### config.mk
export PLATFORM = asap7
export DESIGN_NAME = pe_cmd_sequencer
export DESIGN_NICKNAME = d
export VERILOG_FILES = /design/src/rtl/pe_pkg.sv /design/src/rtl/pe_valid_pipe.sv /design/src/rtl/pe_cmd_sequencer.sv
export SDC_FILE = /design/constraint.sdc
export NUM_CORES = 1
export LEC_CHECK = 0
export ABC_AREA = 0
export ABC_CLOCK_PERIOD_IN_PS = 350
export BUFFER_PORTS_ARGS = -buffer_cell BUFx2_ASAP7_75t_R
export CAP_MARGIN = 20
export CORE_MARGIN = 1.2
export CORE_UTILIZATION = 25
export CORNER = TC
export CTS_CLUSTER_DIAMETER = 10
export DETAILED_ROUTE_END_ITERATION = 10
export PLACE_DENSITY = 0.59
export SYNTH_ARGS = -nofsm -noshare
export SYNTH_HDL_FRONTEND = slang
export SYNTH_HIERARCHICAL = 1
export SYNTH_MINIMUM_KEEP_SIZE = 0
export SYNTH_SLANG_ARGS = --single-unit
export TNS_END_PERCENT = 1
### constraint.sdc
# times in ps, capacitances in fF
create_clock -name Clk_In -period 350 [get_ports Clk_In]
set_clock_uncertainty 5 [all_clocks]
set_input_delay 52.5 -clock Clk_In [delete_from_list [all_inputs] [get_ports Clk_In]]
set_output_delay 52.5 -clock Clk_In [all_outputs]
set_load 10 [all_outputs]
### src/rtl/pe_pkg.sv
// Shared definitions for the PE command sequencer: opcodes, the per-function
// result latency table, FSM state encoding and completion status codes.
package pe_pkg;

  // Deepest result latency of any PE function; sizes the valid-tracking pipe.
  localparam int MAX_LAT = 6;

  // PE function opcodes.
  localparam logic [3:0] FN1 = 4'd1;
  localparam logic [3:0] FN2 = 4'd2;
  localparam logic [3:0] FN3 = 4'd3;
  localparam logic [3:0] FN4 = 4'd4;
  localparam logic [3:0] FN5 = 4'd5;
  localparam logic [3:0] FN6 = 4'd6;
  localparam logic [3:0] FN7 = 4'd7;
  localparam logic [3:0] FN8 = 4'd8;

  // Sequencer states.
  typedef enum logic [2:0] {
    ST_IDLE  = 3'd0,
    ST_FLUSH = 3'd1,
    ST_RUN   = 3'd2,
    ST_DRAIN = 3'd3,
    ST_ABORT = 3'd4,
    ST_DONE  = 3'd5
  } state_e;

  // Completion status, valid while Done is high.
  localparam logic [1:0] ERR_OK       = 2'b00;
  localparam logic [1:0] ERR_BAD_OP   = 2'b01;
  localparam logic [1:0] ERR_UNDERRUN = 2'b10;

  // Cycles from an operand first appearing at the PE inputs to its result
  // appearing on the PE output.
  function automatic logic [2:0] lat_of(input logic [3:0] op);
    logic [2:0] lat;
    case (op)
      FN1:     lat = 3'd2;
      FN2:     lat = 3'd4;
      FN3:     lat = 3'd2;
      FN4:     lat = 3'd2;
      FN5:     lat = 3'd2;
      FN6:     lat = 3'd2;
      FN7:     lat = 3'd4;
      FN8:     lat = 3'd6;
      default: lat = 3'd1;
    endcase
    return lat;
  endfunction

  // True for opcodes the PE implements.
  function automatic logic op_is_valid(input logic [3:0] op);
    return (op >= FN1) && (op <= FN8);
  endfunction

endpackage

### src/rtl/pe_valid_pipe.sv
// Valid-tracking shift register: one bit per in-flight PE operand, advancing
// every cycle, with a selectable output tap and a synchronous clear.
module pe_valid_pipe #(
  parameter int DEPTH = 6,
  parameter int SEL_W = 3
) (
  input  logic             clk,
  input  logic             rst,
  input  logic             clr,
  input  logic             shift_in,
  input  logic [SEL_W-1:0] tap_sel,
  output logic             tap_out
);

  logic [DEPTH-1:0] pipe_q;
  logic [DEPTH-1:0] pipe_d;

  // Shift a new bit in each cycle unless the pipe is being flushed.
  always_comb begin
    pipe_d = {pipe_q[DEPTH-2:0], shift_in};
    if (clr) begin
      pipe_d = '0;
    end
  end

  // Pipe register with synchronous reset.
  always_ff @(posedge clk) begin
    if (rst) begin
      pipe_q <= '0;
    end else begin
      pipe_q <= pipe_d;
    end
  end

  // Tap mux; a select beyond the pipe depth reads as 0.
  always_comb begin
    tap_out = 1'b0;
    for (int i = 0; i < DEPTH; i++) begin
      if (tap_sel == SEL_W'(i)) begin
        tap_out = pipe_q[i];
      end
    end
  end

endmodule

### src/rtl/pe_cmd_sequencer.sv
// Command-driven controller for the M216A processing element. Accepts a
// function/count command, flushes the PE, streams exactly count operand
// triples with no gaps, and tags the PE results with a valid strobe derived
// from the per-function latency table.
//
// Handshakes: Cmd and S are valid/ready streams. A transfer happens on a
// rising clock edge where both valid and ready are high; ready depends only
// on the current state, never on valid. M has no ready: M_Valid is a strobe.
module pe_cmd_sequencer #(
  parameter int DW            = 16,
  parameter int CNT_W         = 8,
  parameter int PE_RST_CYCLES = 2,
  parameter int MAX_LAT       = pe_pkg::MAX_LAT
) (
  input  logic             Clk_In,
  input  logic             Rst_In,
  input  logic             Cmd_Valid,
  output logic             Cmd_Ready,
  input  logic [3:0]       Cmd_Op,
  input  logic [CNT_W-1:0] Cmd_Cnt,
  input  logic             S_Valid,
  output logic             S_Ready,
  input  logic [DW-1:0]    S_D1,
  input  logic [DW-1:0]    S_D2,
  input  logic [DW-1:0]    S_D3,
  output logic             Pe_Rst_Out,
  output logic [15:0]      Pe_Instr_Out,
  output logic [DW-1:0]    Pe_D1_Out,
  output logic [DW-1:0]    Pe_D2_Out,
  output logic [DW-1:0]    Pe_D3_Out,
  input  logic [DW-1:0]    Pe_D_Out,
  output logic             M_Valid,
  output logic [DW-1:0]    M_Data,
  output logic             Busy,
  output logic             Done,
  output logic [1:0]       Err,
  output logic [2:0]       Dbg_State_Out
);

  import pe_pkg::*;

  localparam int TMR_W = 8;

  state_e           state_q, state_d;
  logic [3:0]       op_q, op_d;
  logic [CNT_W-1:0] cnt_q, cnt_d;
  logic [TMR_W-1:0] tmr_q, tmr_d;
  logic [1:0]       err_q, err_d;
  logic [DW-1:0]    d1_q, d1_d;
  logic [DW-1:0]    d2_q, d2_d;
  logic [DW-1:0]    d3_q, d3_d;
  logic             dvld_q, dvld_d;

  logic [2:0]       lat_cur;
  logic [2:0]       tap_sel;
  logic             in_stream;
  logic             pipe_clr;
  logic             tap_out;

  assign lat_cur   = lat_of(op_q);
  assign tap_sel   = lat_cur - 3'd1;
  assign in_stream = (state_q == ST_RUN) || (state_q == ST_DRAIN);
  // Anything left in the pipe outside RUN/DRAIN belongs to a dead command.
  assign pipe_clr  = !in_stream;

  // Next-state and datapath-register logic for the command FSM.
  always_comb begin
    state_d = state_q;
    op_d    = op_q;
    cnt_d   = cnt_q;
    tmr_d   = tmr_q;
    err_d   = err_q;
    d1_d    = '0;
    d2_d    = '0;
    d3_d    = '0;
    dvld_d  = 1'b0;
    case (state_q)
      ST_IDLE: begin
        if (Cmd_Valid) begin
          op_d  = Cmd_Op;
          cnt_d = Cmd_Cnt;
          err_d = ERR_OK;
          if (!op_is_valid(Cmd_Op)) begin
            err_d   = ERR_BAD_OP;
            state_d = ST_DONE;
          end else if (Cmd_Cnt == '0) begin
            state_d = ST_DONE;
          end else begin
            tmr_d   = TMR_W'(PE_RST_CYCLES - 1);
            state_d = ST_FLUSH;
          end
        end
      end
      ST_FLUSH: begin
        if (tmr_q == '0) begin
          state_d = ST_RUN;
        end else begin
          tmr_d = tmr_q - TMR_W'(1);
        end
      end
      ST_RUN: begin
        if (S_Valid) begin
          d1_d   = S_D1;
          d2_d   = S_D2;
          d3_d   = S_D3;
          dvld_d = 1'b1;
          cnt_d  = cnt_q - CNT_W'(1);
          if (cnt_q == CNT_W'(1)) begin
            // DRAIN spans LAT+1 cycles: the last operand is on the PE inputs
            // in the first DRAIN cycle and its result lands LAT cycles later.
            tmr_d   = TMR_W'(lat_cur);
            state_d = ST_DRAIN;
          end
        end else begin
          // Stateful PE functions cannot tolerate a bubble in the stream.
          err_d   = ERR_UNDERRUN;
          state_d = ST_ABORT;
        end
      end
      ST_DRAIN: begin
        if (tmr_q == '0) begin
          state_d = ST_DONE;
        end else begin
          tmr_d = tmr_q - TMR_W'(1);
        end
      end
      ST_ABORT: begin
        state_d = ST_DONE;
      end
      ST_DONE: begin
        state_d = ST_IDLE;
      end
      default: begin
        state_d = ST_IDLE;
      end
    endcase
  end

  // State and datapath registers with synchronous reset.
  always_ff @(posedge Clk_In) begin
    if (Rst_In) begin
      state_q <= ST_IDLE;
      op_q    <= '0;
      cnt_q   <= '0;
      tmr_q   <= '0;
      err_q   <= ERR_OK;
      d1_q    <= '0;
      d2_q    <= '0;
      d3_q    <= '0;
      dvld_q  <= 1'b0;
    end else begin
      state_q <= state_d;
      op_q    <= op_d;
      cnt_q   <= cnt_d;
      tmr_q   <= tmr_d;
      err_q   <= err_d;
      d1_q    <= d1_d;
      d2_q    <= d2_d;
      d3_q    <= d3_d;
      dvld_q  <= dvld_d;
    end
  end

  // The pipe is fed from the registered operand-valid flag so that tap k is
  // high exactly k+1 cycles after the operand first sits on the PE inputs.
  pe_valid_pipe #(
    .DEPTH (MAX_LAT),
    .SEL_W (3)
  ) u_valid_pipe (
    .clk      (Clk_In),
    .rst      (Rst_In),
    .clr      (pipe_clr),
    .shift_in (dvld_q),
    .tap_sel  (tap_sel),
    .tap_out  (tap_out)
  );

  // State-decoded outputs toward the command, operand and PE interfaces.
  always_comb begin
    Cmd_Ready     = (state_q == ST_IDLE);
    Busy          = (state_q != ST_IDLE);
    S_Ready       = (state_q == ST_RUN);
    Pe_Rst_Out    = !in_stream;
    Pe_Instr_Out  = '0;
    if ((state_q == ST_FLUSH) || in_stream) begin
      Pe_Instr_Out = 16'(op_q);
    end
    Pe_D1_Out     = d1_q;
    Pe_D2_Out     = d2_q;
    Pe_D3_Out     = d3_q;
    M_Valid       = in_stream & tap_out;
    M_Data        = Pe_D_Out;
    Done          = (state_q == ST_DONE);
    Err           = err_q;
    Dbg_State_Out = state_q;
  end

endmodule

**After elaboration in Yosys (flattened, before gate mapping)**

Memories as Yosys holds them, arrays and structs flattened. A register that Yosys moved wholly into a read port is not among the register bits.
Index checks and enable logic that the tools add are counted.

- Register bits after elaboration: 80
- Memory bits (read-only): 48
- Input bits: 80
- Output and inout bits: 91
- Memories kept: 1

- Add/sub/neg operators: 3
- $lt $le $gt $ge: 2
- Equality and inequality tests: 21
- Mux-type cells: 32
- Bitwise logic cells: 4
- Reductions and logical operators: 20

Memories:

| memory | words | width | read ports | clocked after memory_dff | wr ports | line | text |
|---|---|---|---|---|---|---|---|
| (name not given) | 16 | 3 | 1 | 1 | 0 | pe_pkg.sv:37 | `case (op)` |

Operator list:

| kind | count |
|---|---|
| 8-bit two-way mux | 8 |
| 8-bit one-hot mux with 3 select lines | 1 |
| 3-bit two-way mux | 7 |
| 8-bit logical NOT | 2 |
| 8-bit one-hot mux with 2 select lines | 1 |
| 8-bit by 1-bit subtractor with 8-bit output, second input constant | 2 |
| 3-bit one-hot mux with 5 select lines | 1 |
| 3-bit by 2-bit equality test with 1-bit output, second input constant | 4 |
| 3-bit equality test, second input constant | 4 |
| 4-bit two-way mux | 3 |
| 2-bit inequality test, second input constant | 6 |
| 8-bit by 1-bit equality test with 1-bit output, second input constant | 1 |
| 1-bit two-way mux | 8 |
| 7-bit AND reduction | 1 |
| 3-bit by 1-bit equality test with 1-bit output, second input constant | 2 |
| 3-bit logical NOT | 2 |
| 2-bit by 1-bit inequality test with 1-bit output, second input constant | 3 |
| 3-bit AND reduction | 2 |
| 3-bit nonzero test | 2 |
| 2-bit OR reduction | 3 |
| 4-bit by 1-bit greater-or-equal comparator with 1-bit output, second input constant | 1 |
| 4-bit less-or-equal comparator, second input constant | 1 |
| 2-bit two-way mux | 2 |
| 2-bit one-hot mux with 2 select lines | 1 |
| 11 further kinds | 14 |

**Depth between registers and ports, before layout**

Gate-level depths: netlist (run 1).

- Word-level depth: 9
- Gate-level depth with buffers: 9
- Mapped depth without buffers: 7

**Hierarchy**

The synthesis (run 1) kept the hierarchy.

Modules (own cells, without submodules):

| module | times used | cells an instance | area an instance (µm²) | seq. area each (µm²) |
|---|---|---|---|---|
| pe_cmd_sequencer | 1 | 413 | 51.467 | 22.453 |
| pe_valid_pipe | 1 | 29 | 3.645 | 1.750 |

**Worst setup path after synthesis (run 1)**

Ideal clock, no wire load.

- Kind: reg2out
- Start: register, netlist name lat_cur[0]
- End: output port M_Valid
- Data arrival time: 264.8 ps
- Required time: 292.5 ps
- Path slack: 27.7 ps
- Stages on the path, launching flop included: 7
- Path buffers: 0
- Cell sequence: DFFHQNx1 > AND2x2 > XNOR2x2 > NAND2x1 > OA21x2 > AO221x2 > AND3x1

- Word-level cells in the longest chain between the ends: 9
- Elaborated cells on any way between the ends: 14
- Classes of those cells: add/sub (1); eq/ne (5); mux (6); bitwise (1); reduce/logical (1)

RTL lines:

| what | line | text |
|---|---|---|
| 3-bit by 1-bit subtractor with 3-bit output (*) | pe_cmd_sequencer.sv:61 | `assign tap_sel = lat_cur - 3'd1;` |
| named net tap_sel[2] | pe_cmd_sequencer.sv:55 | `logic [2:0] tap_sel;` |
| 3-bit logical NOT | pe_valid_pipe.sv:39 | `if (tap_sel == SEL_W'(i)) begin` |
| 1-bit two-way mux (5 in a row) | pe_valid_pipe.sv:39 |  |
| 1-bit two-way mux (*) | pe_valid_pipe.sv:39 |  |
| named net tap_out | pe_cmd_sequencer.sv:58 | `logic tap_out;` |
| 1-bit bitwise AND (*) | pe_cmd_sequencer.sv:191 | `M_Valid = in_stream & tap_out;` |
| end, declared | pe_cmd_sequencer.sv:32 | `output logic M_Valid,` |

Mark *: on every way through the listed nets, which the timed path passes. The rest lies on a longest branch.

**Final worst setup path (run 1)**

- Start: register, netlist name lat_cur[1]
- End: output port M_Valid

- Word-level cells in the longest chain between the ends: 9
- Elaborated cells on any way between the ends: 14
- Classes of those cells: add/sub (1); eq/ne (5); mux (6); bitwise (1); reduce/logical (1)

RTL lines:

| what | line |
|---|---|
| 3-bit by 1-bit subtractor with 3-bit output (*) | pe_cmd_sequencer.sv:61 |
| named net tap_sel[2] | pe_cmd_sequencer.sv:55 |
| 3-bit logical NOT | pe_valid_pipe.sv:39 |
| 1-bit two-way mux (5 in a row) | pe_valid_pipe.sv:39 |
| 1-bit two-way mux (*) | pe_valid_pipe.sv:39 |
| named net tap_out | pe_cmd_sequencer.sv:58 |
| 1-bit bitwise AND (*) | pe_cmd_sequencer.sv:191 |

Marked as above.

==> reports/metrics.cfg, run 1 <==
[global_routing]
grt_pass1_vias=3935
grt_pass1_wl_microns=2002
grt_usage_pct=5.202
overflow=0
gr-max-usage-layer=M2
m2_usage_pct=12.46
grt_max_degree=50
grtUsagem3_pct=8.694
use_m4_pct=2.723

[worst_setup_path]
crit_path_start_kind=register
reg2reg_from=Dbg_State_Out[0]$_SDFFE_PP0P_
crit_start=lat_cur[1]$_DFF_P_
worst_ep_arrival_time_ps=308
path_max_fanout=5
worstSetupPathType=reg2out
worstPathRequired_ps=293
end_kind=output pin

[clocking]
cts_root_buf=BUFx4
clockBufferDepth=2
clkSinkCount=83
clkSlewWorstSetupHoldPaths_ps=29
cts_tree=done
htree_levels=3
numCtsBuffers=9
clock_latency_ps=67

[logic_synthesis]
syn_inst=442
ys_seq_area_share_pct=43.92
synthAdderAreaFrac_pct=0
synth_area_per_cell_sq_um=0.1247
synth-async-reset-ratio_pct=0
yosys_warnings=33
yosys_register_bits=83
synthFlopType=DFFHQNx1
synth_compound_area_share_pct=14.89
synth_comb_area_leader=simple AND/OR/NAND/NOR gates
syn_area_sq_um=55.11
ys_types=39
synth_simple_gate_area_share_pct=24.95
synthXorXnorAreaFrac_pct=2.910

[sta]
setup_slack_ps=-15.20
setup_tns_ps=-15.20
hold_slack_ps=8.511
drv_slew=0
hold_viol=0
fin_crit_sh_pct=104.3
slew_headroom_pct=64.57
finalCriticalPeriod_ps=365.2
fmax_mhz=2738
worst_pin_slew_ps=113.4
rsz0062_at_grt=yes
setup_viol=1

[outcome]
status=finished, violations left
violations=setup timing

[layout]
drive_gt1_share_pct=44.88
utilization_pct=32.96
diodes=0
area_delta_synth_final_pct=29.02
fin_cells=714
layout.nets=681

[drt]
drt_iter0_markers=58
vias_per_cell=5.910
drcViolationCount=0
dr.pass1.iters=4
totalWireLength_microns=1282
wl_per_cell_microns=1.796
vias=4220
route.antenna.remaining_nets=0

[place]
place_congestion=0.5211
numPlacedInstances=647
place.detailed.hpwl_microns=942.1
pre_cts_slack_ps=36.87
io_buffers=126

[die]
start_util_pct=25.55
chipHeight_microns=17.25
die_area_sq_um=297.5
core-area_sq_um=215.7
rows=54
boundaryPins=171
die_x_microns=17.25

[pwr]
leakagePower_nw=62.79
ir_drop_uv=4041
pwr_density_cell_mw_per_mm2=17630

[min_path]
hp-class=in2reg
min_from=S_D3[13]

[run]
drv_cap=0

## metal layers
| layer | routed length [microns] | vias to the layer above |
|---|---|---|
| M3 | 530 | 281 |
| M7 | 0 | - |
| M4 | 154 | 77 |
| M1 | - | 1712 |
| M2 | 552 | 2146 |
| M5 | 44 | 4 |
| M6 | 0 | 0 |
## repair_timing
item | in CTS | in global routing
endpoints found under the hold margin | 48 | 1
setup buffers | 2 | 0
hold buffers | 48 | 1
setup endpoints to repair | 3 | 3
gates resized for setup | 5 | 3
## cell type report
| cell class | instances | area [sq um] |
|---|---|---|
| inverter | 76 | 3.514 |
| clock inverter | 5 | 0.6998 |
| tap | 108 | 3.149 |
| clock buffer | 11 | 1.473 |
| tie | 12 | 0.5249 |
| sequential | 83 | 24.22 |
| fill | 911 | 144.6 |
| timing repair buffer | 187 | 13.97 |
| multi-input combinational | 232 | 23.56 |
## critical path: stages, from the launching register on
cell      delay, ps
DFFHQNx1         56
AND2x2           25
XNOR2x2          36
NAND2x1          10
OA211x2          35
AO221x2          35
AND3x1           20
BUFx6f           23
## cells in the final DEF, fill, tap and decap left out, drive strengths merged, types with 6 or more instances in the layout
master,netlist,routed
XNOR2,7,7
OR3,6,6
INV,76,80
AOI21,11,11
OR2,7,7
AND2,14,14
NAND2,15,15
NOR2,23,23
BUF,50,198
OA211,6,6
DFFHQN,83,83
AND4,13,13
AND3,62,62
TIELO,1,12
AO21,28,28
OA21,15,15
## worst paths after layout
kind	to	cells past startpoint	slack [ps]
max	M_Valid	7	-15
min	Pe_D3_Out[13]$_SDFF_PP0_	3	9
min reg2reg	u_valid_pipe/pipe_q[1]$_SDFF_PP0_	1	46
max reg2reg	lat_cur[2]$_DFF_P_	6	52
## flip-flops by register name, indices dropped and copies added (netlist names), 3 cells and up
register / flops
Pe_D1_Out: 16
u_valid_pipe/pipe_q: 6
cnt_q: 8
op_q: 4
tmr_q: 8
Dbg_State_Out: 3
Pe_D3_Out: 16
Pe_D2_Out: 16
lat_cur: 3
## per-stage QoR
stage / area, sq um / power (mW)
after floorplan: 55.59 / 0.9855
after CTS: 70.99 / 1.258
after detailed placement: 65.04 / 1.053
after global placement: 65.04 / 1.050
after global routing: 71.11 / 1.299
final: 71.11 / 1.253
## synth_stat cells, types with 2 or more instances
master    count  share of area (%)
DFFHQNx1     83                 44
INVx1        72                5.7
AND3x1       62                9.8
BUFx2        45                6.0
AO21x1       27                4.3
NOR2x1       23                3.7
OA21x2       15                2.8
AND2x2       14                2.2
AND4x1       13                2.4
NAND2x1      13                2.1
AOI21x1      11                2.3
OR2x2         7                1.1
XNOR2x2       7                2.0
OA211x2       6                1.3
OR3x1         5               0.79
OAI21x1       4               0.85
AND5x1        3               0.63
BUFx3         3               0.48
XOR2x2        3               0.87
AOI211x1      2               0.63
BUFx6f        2               0.53
INVx2         2               0.21
NAND2x2       2               0.53
NAND3x1       2               0.58
OA22x2        2               0.53
## power by group
part | internal [mW] | total, mW | switching, mW
logic | 0.269 | 0.653 | 0.384
registers | 0.362 | 0.406 | 0.0435
clock network | 0.0884 | 0.195 | 0.107
total | 0.719 | 1.25 | 0.534
## cell families after synthesis
logic type	after synthesis
XOR/XNOR	10
buffers and inverters	126
AO/OA/AOI/OAI	74
flip-flops	83
other	1
AND/OR/NAND/NOR	148
Power figures use the tool's default switching activity.
==> run 2: changes to the inputs <==
CELL_PAD_IN_SITES_DETAIL_PLACEMENT = 1   (was unset)
CELL_PAD_IN_SITES_GLOBAL_PLACEMENT = 1   (was unset)
MAX_ROUTING_LAYER = M5   (was unset)
PLACE_DENSITY = 0.7   (was 0.59)
==> run 2 against run 1 <==
  * The run still ends with setup timing unresolved
  * Register-to-register slack about the same
  * Wire length is 12% higher
  * Via count down 0.40%
  * First-iteration DRC count rose by 52%
  * Worst setup slack got worse by 0.89 ps
  * Largest cell class unchanged
==> reports/metrics.cfg, run 2 (synthesis results as in run 1) <==
[outcome]
status=finished, violations left  ; unchanged
violations=setup timing  ; unchanged

[layout]
diodes=0  ; unchanged
final_cell_mix=BUFx2, DFFHQNx1, INVx1, AND3x1, AO21x1  ; unchanged
layout.nets=680  ; was 681
final_common_cell=BUFx2  ; unchanged
area_delta_synth_final_pct=29.52  ; was 29.02%
drive_gt1_share_pct=44.79  ; was 44.88%
fin_cells=713  ; was 714

[sta]
setup_slack_ps=-16.09  ; was -15.20 ps
rsz0062_at_grt=yes  ; unchanged
setup_viol=1  ; unchanged
fin_crit_sh_pct=104.6  ; was 104.3%
fmax_mhz=2732  ; was 2738 MHz
slew_headroom_pct=69.32  ; was 64.57%
finalCriticalPeriod_ps=366.1  ; was 365.2 ps
drv_slew=0  ; unchanged
hold_slack_ps=6.612  ; was 8.511 ps
hold_viol=0  ; unchanged
worst_pin_slew_ps=98.18  ; was 113.4 ps

[worst_setup_path]
cp_slowest_cell=DFFHQNx1  ; unchanged
reg2reg_depth=6  ; unchanged
worstPathRequired_ps=293  ; about the same
path_max_fanout=5  ; unchanged
worst_ep_arrival_time_ps=309  ; was 308 ps
timing.critical_path.buf_inv=1  ; unchanged
crit_path_start_kind=register  ; unchanged
worstSetupPathType=reg2out  ; unchanged
worstPathCellList=AND2x2 > XNOR2x2 > NAND2x1 > OA211x2 > AO221x2 > AND3x1 > BUFx6f  ; unchanged
reg2reg_to=lat_cur[2]$_DFF_P_  ; unchanged
end_kind=output pin  ; unchanged
ff2ff_setup_slack_ps=53  ; was 52 ps
cp_top_family=compound AO/OA/AOI/OAI gates  ; unchanged
cpPeakStageDelay_ps=57  ; was 56 ps
reg2reg_from=Dbg_State_Out[0]$_SDFFE_PP0P_  ; unchanged

[die]
rows=54  ; unchanged
core-area_sq_um=215.7  ; unchanged
chipHeight_microns=17.25  ; unchanged
die_x_microns=17.25  ; unchanged
boundaryPins=171  ; unchanged
start_util_pct=25.55  ; unchanged
die_area_sq_um=297.5  ; unchanged

[drt]
drt_iter0_markers=88  ; was 58
vias_per_cell=5.895  ; was 5.910
drcViolationCount=0  ; unchanged
dr.pass1.iters=4  ; unchanged
totalWireLength_microns=1430  ; was 1282 microns
wl_per_cell_microns=2.006  ; was 1.796 microns
route.antenna.remaining_nets=0  ; unchanged
vias=4203  ; was 4,220

[clocking]
clkSinkCount=83  ; unchanged
numCtsBuffers=9  ; unchanged
cts_root_buf=BUFx4  ; unchanged
clockBufferDepth=2  ; unchanged
htree_levels=3  ; unchanged
cts_tree=done  ; unchanged
clkSlewWorstSetupHoldPaths_ps=26  ; was 29 ps
clock_latency_ps=66  ; was 67 ps

[global_routing]
grt_usage_pct=7.684  ; was 5.202%
grt_max_degree=50  ; unchanged
grt_pass1_vias=4339  ; was 3,935
grt_pass1_wl_microns=2261  ; was 2002 microns
overflow=0  ; unchanged

[min_path]
hold_path_end=cnt_q[5]$_SDFFE_PP0P_  ; was Pe_D3_Out[13]$_SDFF_PP0_
min_from=Cmd_Cnt[5]  ; was S_D3[13]
hp-class=in2reg  ; unchanged
min_delay_path_depth=3  ; unchanged

[pwr]
ir_drop_uv=3600  ; was 4041 uV
power.total_mw=1.288  ; was 1.253 mW
pwr_density_cell_mw_per_mm2=18040  ; was 17,630 mW/mm^2
leakagePower_nw=63.34  ; was 62.79 nW

[place]
numPlacedInstances=646  ; was 647
io_buffers=126  ; unchanged
place_congestion=0.5669  ; was 0.5211
place.detailed.hpwl_microns=1029  ; was 942.1 microns

[run]
drv_cap=0  ; unchanged

-- run 2: changes by cell type in the layout (fill, tap and decap cells not counted), sizes merged --
cell  previous run  this run
INV             80        79
-- run 2: power by group --
group,switching [mW],internal (mW),leakage (nW)
Sequential,0.0429,0.362,18.4
Combinational,0.389,0.272,41.8
Clock,0.106,0.115,3.14
-- run 2: routing by layer --
layer  GRT usage [%]  vias to the layer above  wire (microns)  part of all wire, %
M7                 -                        -               0                    0
M1                 -                     1710               -                    -
M5             2.038                        0              57                  4.0
M4             2.462                       68             125                  8.7
M2             13.71                     2192             621                   43
M6                 -                        0               0                    0
M3             10.79                      233             626                   44
-- run 2: timing repair --
item | in CTS | in global routing
pin swaps | 0 | 1
resized for setup | 6 | 2
gates cloned | 0 | 0
endpoints found under the setup margin | 3 | 3
setup buffers | 2 | 1
hold buffers | 48 | 0
endpoints found under the hold margin | 48 | 0
-- run 2: final cells by class --
cell class / instances / area [sq um]
multi-input combinational: 232 / 23.56
tie: 12 / 0.5249
clock buffer: 12 / 1.910
inverter: 76 / 3.514
clock inverter: 4 / 0.6124
sequential: 83 / 24.22
timing repair buffer: 186 / 13.89
tap: 108 / 3.149
fill: 1260 / 144.3
-- run 2: worst max-delay path by stage --
stage / start / to / slack [ps] / cells past startpoint
finish: lat_cur[0]$_DFF_P_ / M_Valid / -16 / 7
global route: lat_cur[1]$_DFF_P_ / M_Valid / -30 / 7
CTS: lat_cur[0]$_DFF_P_ / M_Valid / -22 / 7
detailed placement: lat_cur[1]$_DFF_P_ / M_Valid / 35 / 7
global placement: lat_cur[1]$_DFF_P_ / M_Valid / 38 / 7
floorplan: lat_cur[0]$_DFF_P_ / M_Valid / 28 / 6
-- run 2: tightest hold or removal path, delay by kind of cell --
| kind | cells | cell delay (ps) |
|---|---|---|
| AO/OA/AOI/OAI | 2 | 22 |
| buffers and inverters | 1 | 17 |
-- run 2: metrics by stage --
step	area, sq um	worst slack, ps	utilization [%]	setup TNS (ps)
floorplan	55.59	27.68	-	0
global placement	64.95	37.84	30.11	0
detailed placement	64.95	34.86	30.11	0
CTS	71.27	-21.60	33.04	-21.60
global route	71.38	-29.98	33.09	-29.98
finish	71.38	-16.09	33.09	-16.09
==> run 3: changes to the inputs <==
CTS_BUF_LIST = BUFx8_ASAP7_75t_R   (was unset)
==> run 3 against run 2 <==
  * The run still ends with setup timing unresolved
  * Cell count is 6.7% lower
  * Register-to-register slack better by 2 ps
  * Critical path depth stayed put
  * Die area stayed put
  * Global-route usage is 0.65 points lower
  * Hold slack better by 0.47 ps
  * Final area is 4.9% lower
  * Total power is 1.1% lower
  * Fmax is 3.6% higher
  * Non-clock buffer count is 48 lower
  * Clock-buffer cell count is 2 lower
  * Largest cell class unchanged
  * Highest routed layer unchanged
==> reports/metrics.cfg, run 3 (synthesis results as in run 1) <==
[outcome]
status=finished, violations left  ; unchanged
violations=setup timing  ; unchanged

[drt]
totalWireLength_microns=1316  ; was 1430 microns
wl_per_cell_microns=1.979  ; was 2.006 microns
vias_per_cell=5.932  ; was 5.895
drcViolationCount=0  ; unchanged
vias=3945  ; was 4,203
wl_m2_microns=592  ; was 621 microns
route.antenna.remaining_nets=0  ; unchanged
drt_iter0_markers=96  ; was 88
wl_m3_microns=550  ; was 626 microns
dr.pass1.iters=2  ; was 4
m4_length_microns=118  ; was 125 microns

[sta]
setup_slack_ps=-3.232  ; was -16.09 ps
hold_slack_ps=7.085  ; was 6.612 ps
drv_slew=0  ; unchanged
rsz0062_at_grt=yes  ; unchanged
finalCriticalPeriod_ps=353.2  ; was 366.1 ps
slew_headroom_pct=69.56  ; was 69.32%
setup_viol=1  ; unchanged
fmax_mhz=2831  ; was 2732 MHz
fin_crit_sh_pct=100.9  ; was 104.6%
hold_viol=0  ; unchanged
worst_pin_slew_ps=97.41  ; was 98.18 ps

[worst_setup_path]
worstPathRequired_ps=293  ; about the same
reg2reg_depth=5  ; was 6
worst_ep_arrival_time_ps=296  ; was 309 ps
path_max_fanout=5  ; unchanged
ff2ff_setup_slack_ps=55  ; was 53 ps
worstSetupPathType=reg2out  ; unchanged
crit_path_start_kind=register  ; unchanged
end_kind=output pin  ; unchanged
reg2reg_from=Dbg_State_Out[1]$_SDFFE_PP0P_  ; was Dbg_State_Out[0]$_SDFFE_PP0P_
reg2reg_to=tmr_q[0]$_SDFFE_PP0P_  ; was lat_cur[2]$_DFF_P_

[place]
numPlacedInstances=646  ; unchanged
place_congestion=0.5669  ; unchanged
io_buffers=126  ; unchanged
pre_cts_slack_ps=34.86  ; unchanged
place.detailed.hpwl_microns=1029  ; unchanged

[layout]
diodes=0  ; unchanged
fin_cells=665  ; was 713
drive_gt1_share_pct=40.04  ; was 44.79%
final_common_cell=BUFx2  ; unchanged
final_cell_mix=BUFx2, DFFHQNx1, INVx1, AND3x1, AO21x1  ; unchanged
utilization_pct=31.45  ; was 33.09%
fillers=1201  ; was 1,260
layout.nets=632  ; was 680
area_delta_synth_final_pct=23.12  ; was 29.52%
multi_input_area_sq_um=23.56  ; unchanged
register_area_sq_um=24.22  ; unchanged

[run]
drv_cap=0  ; unchanged

[die]
core-area_sq_um=215.7  ; unchanged
boundaryPins=171  ; unchanged
die_x_microns=17.25  ; unchanged
chipHeight_microns=17.25  ; unchanged
rows=54  ; unchanged
start_util_pct=25.55  ; unchanged
die_area_sq_um=297.5  ; unchanged

[pwr]
pwr_density_cell_mw_per_mm2=18770  ; was 18,040 mW/mm^2
power.total_mw=1.274  ; was 1.288 mW
leakagePower_nw=59.85  ; was 63.34 nW
ir_drop_uv=4158  ; was 3600 uV

[clocking]
clkSlewWorstSetupHoldPaths_ps=19  ; was 26 ps
clockBufferDepth=2  ; unchanged
cts_root_buf=BUFx8  ; was BUFx4
clkSinkCount=83  ; unchanged
clock_latency_ps=55  ; was 66 ps
ctsHoldBuffers=0  ; was 48
cts_tree=done  ; unchanged
numCtsBuffers=9  ; unchanged
htree_levels=3  ; unchanged

[global_routing]
grt_pass1_vias=4051  ; was 4,339
grt_max_degree=50  ; unchanged
grt_pass1_wl_microns=2070  ; was 2261 microns
grt_usage_pct=7.032  ; was 7.684%
overflow=0  ; unchanged

[min_path]
hold_path_end=Pe_D1_Out[1]$_SDFF_PP0_  ; was cnt_q[5]$_SDFFE_PP0P_
min_delay_path_depth=2  ; was 3
min_from=S_D1[1]  ; was Cmd_Cnt[5]
hp-class=in2reg  ; unchanged

## run 3: cell types whose count changed in the layout (fill, tap and decap cells not counted), sizes merged
| cell | previous run | this run |
|---|---|---|
| BUF | 198 | 148 |
| INV | 79 | 81 |
## run 3: critical path: stages (launching register included)
cell and delay (ps):
DFFHQNx1 54, AND2x2 26, XNOR2x2 36, NAND2x1 10, OA211x2 35, AO221x2 35, AND3x1 21, BUFx6f 24
## run 3: metrics by stage
step | cell area [sq um] | TNS [ps]
3_3_place_gp | 64.95 | 0
3_5_place_dp | 64.95 | 0
5_1_grt | 67.86 | -16.75
4_1_cts | 67.58 | -17.64
2_1_floorplan | 55.59 | 0
6_report | 67.86 | -3.232
## run 3: worst max path at each step
stage | cells past startpoint | slack, ps | start | end
2_1_floorplan | 6 | 28 | lat_cur[0]$_DFF_P_ | M_Valid
3_3_place_gp | 7 | 38 | lat_cur[1]$_DFF_P_ | M_Valid
3_5_place_dp | 7 | 35 | lat_cur[1]$_DFF_P_ | M_Valid
4_1_cts | 7 | -18 | lat_cur[1]$_DFF_P_ | M_Valid
5_1_grt | 7 | -17 | lat_cur[1]$_DFF_P_ | M_Valid
6_report | 7 | -3 | lat_cur[1]$_DFF_P_ | M_Valid
## run 3: layout make-up
| class | count | area share [%] |
|---|---|---|
| multi-input combinational | 232 | 34.72 |
| tap | 108 | 4.641 |
| sequential | 83 | 35.69 |
| clock inverter | 6 | 1.160 |
| timing repair buffer | 138 | 15.28 |
| clock buffer | 10 | 2.578 |
| tie | 12 | 0.7735 |
| inverter | 76 | 5.157 |
## run 3: where the power goes
part | internal, mW | switching [mW] | total, mW | leakage [nW]
Clock | 0.107 | 0.110 | 0.217 | 3.09
Sequential | 0.364 | 0.0427 | 0.407 | 18.4
Combinational | 0.264 | 0.386 | 0.649 | 38.4
Total | 0.735 | 0.539 | 1.27 | 59.8
## run 3: layer usage
layer	global-route usage, %	part of all wire (%)	vias up
M4	2.553	9.0	71
M5	2.052	4.2	0
M2	12.91	45	2066
M6	-	0	0
M1	-	-	1614
M7	-	0	-
M3	9.203	42	194
## run 3: what timing repair did
item | 4_1_cts | 5_1_grt
pin swaps | 1 | 2
gates resized for setup | 4 | 1
setup buffers | 0 | 3
setup endpoints to repair | 2 | 3
endpoints found under the hold margin | 0 | 0
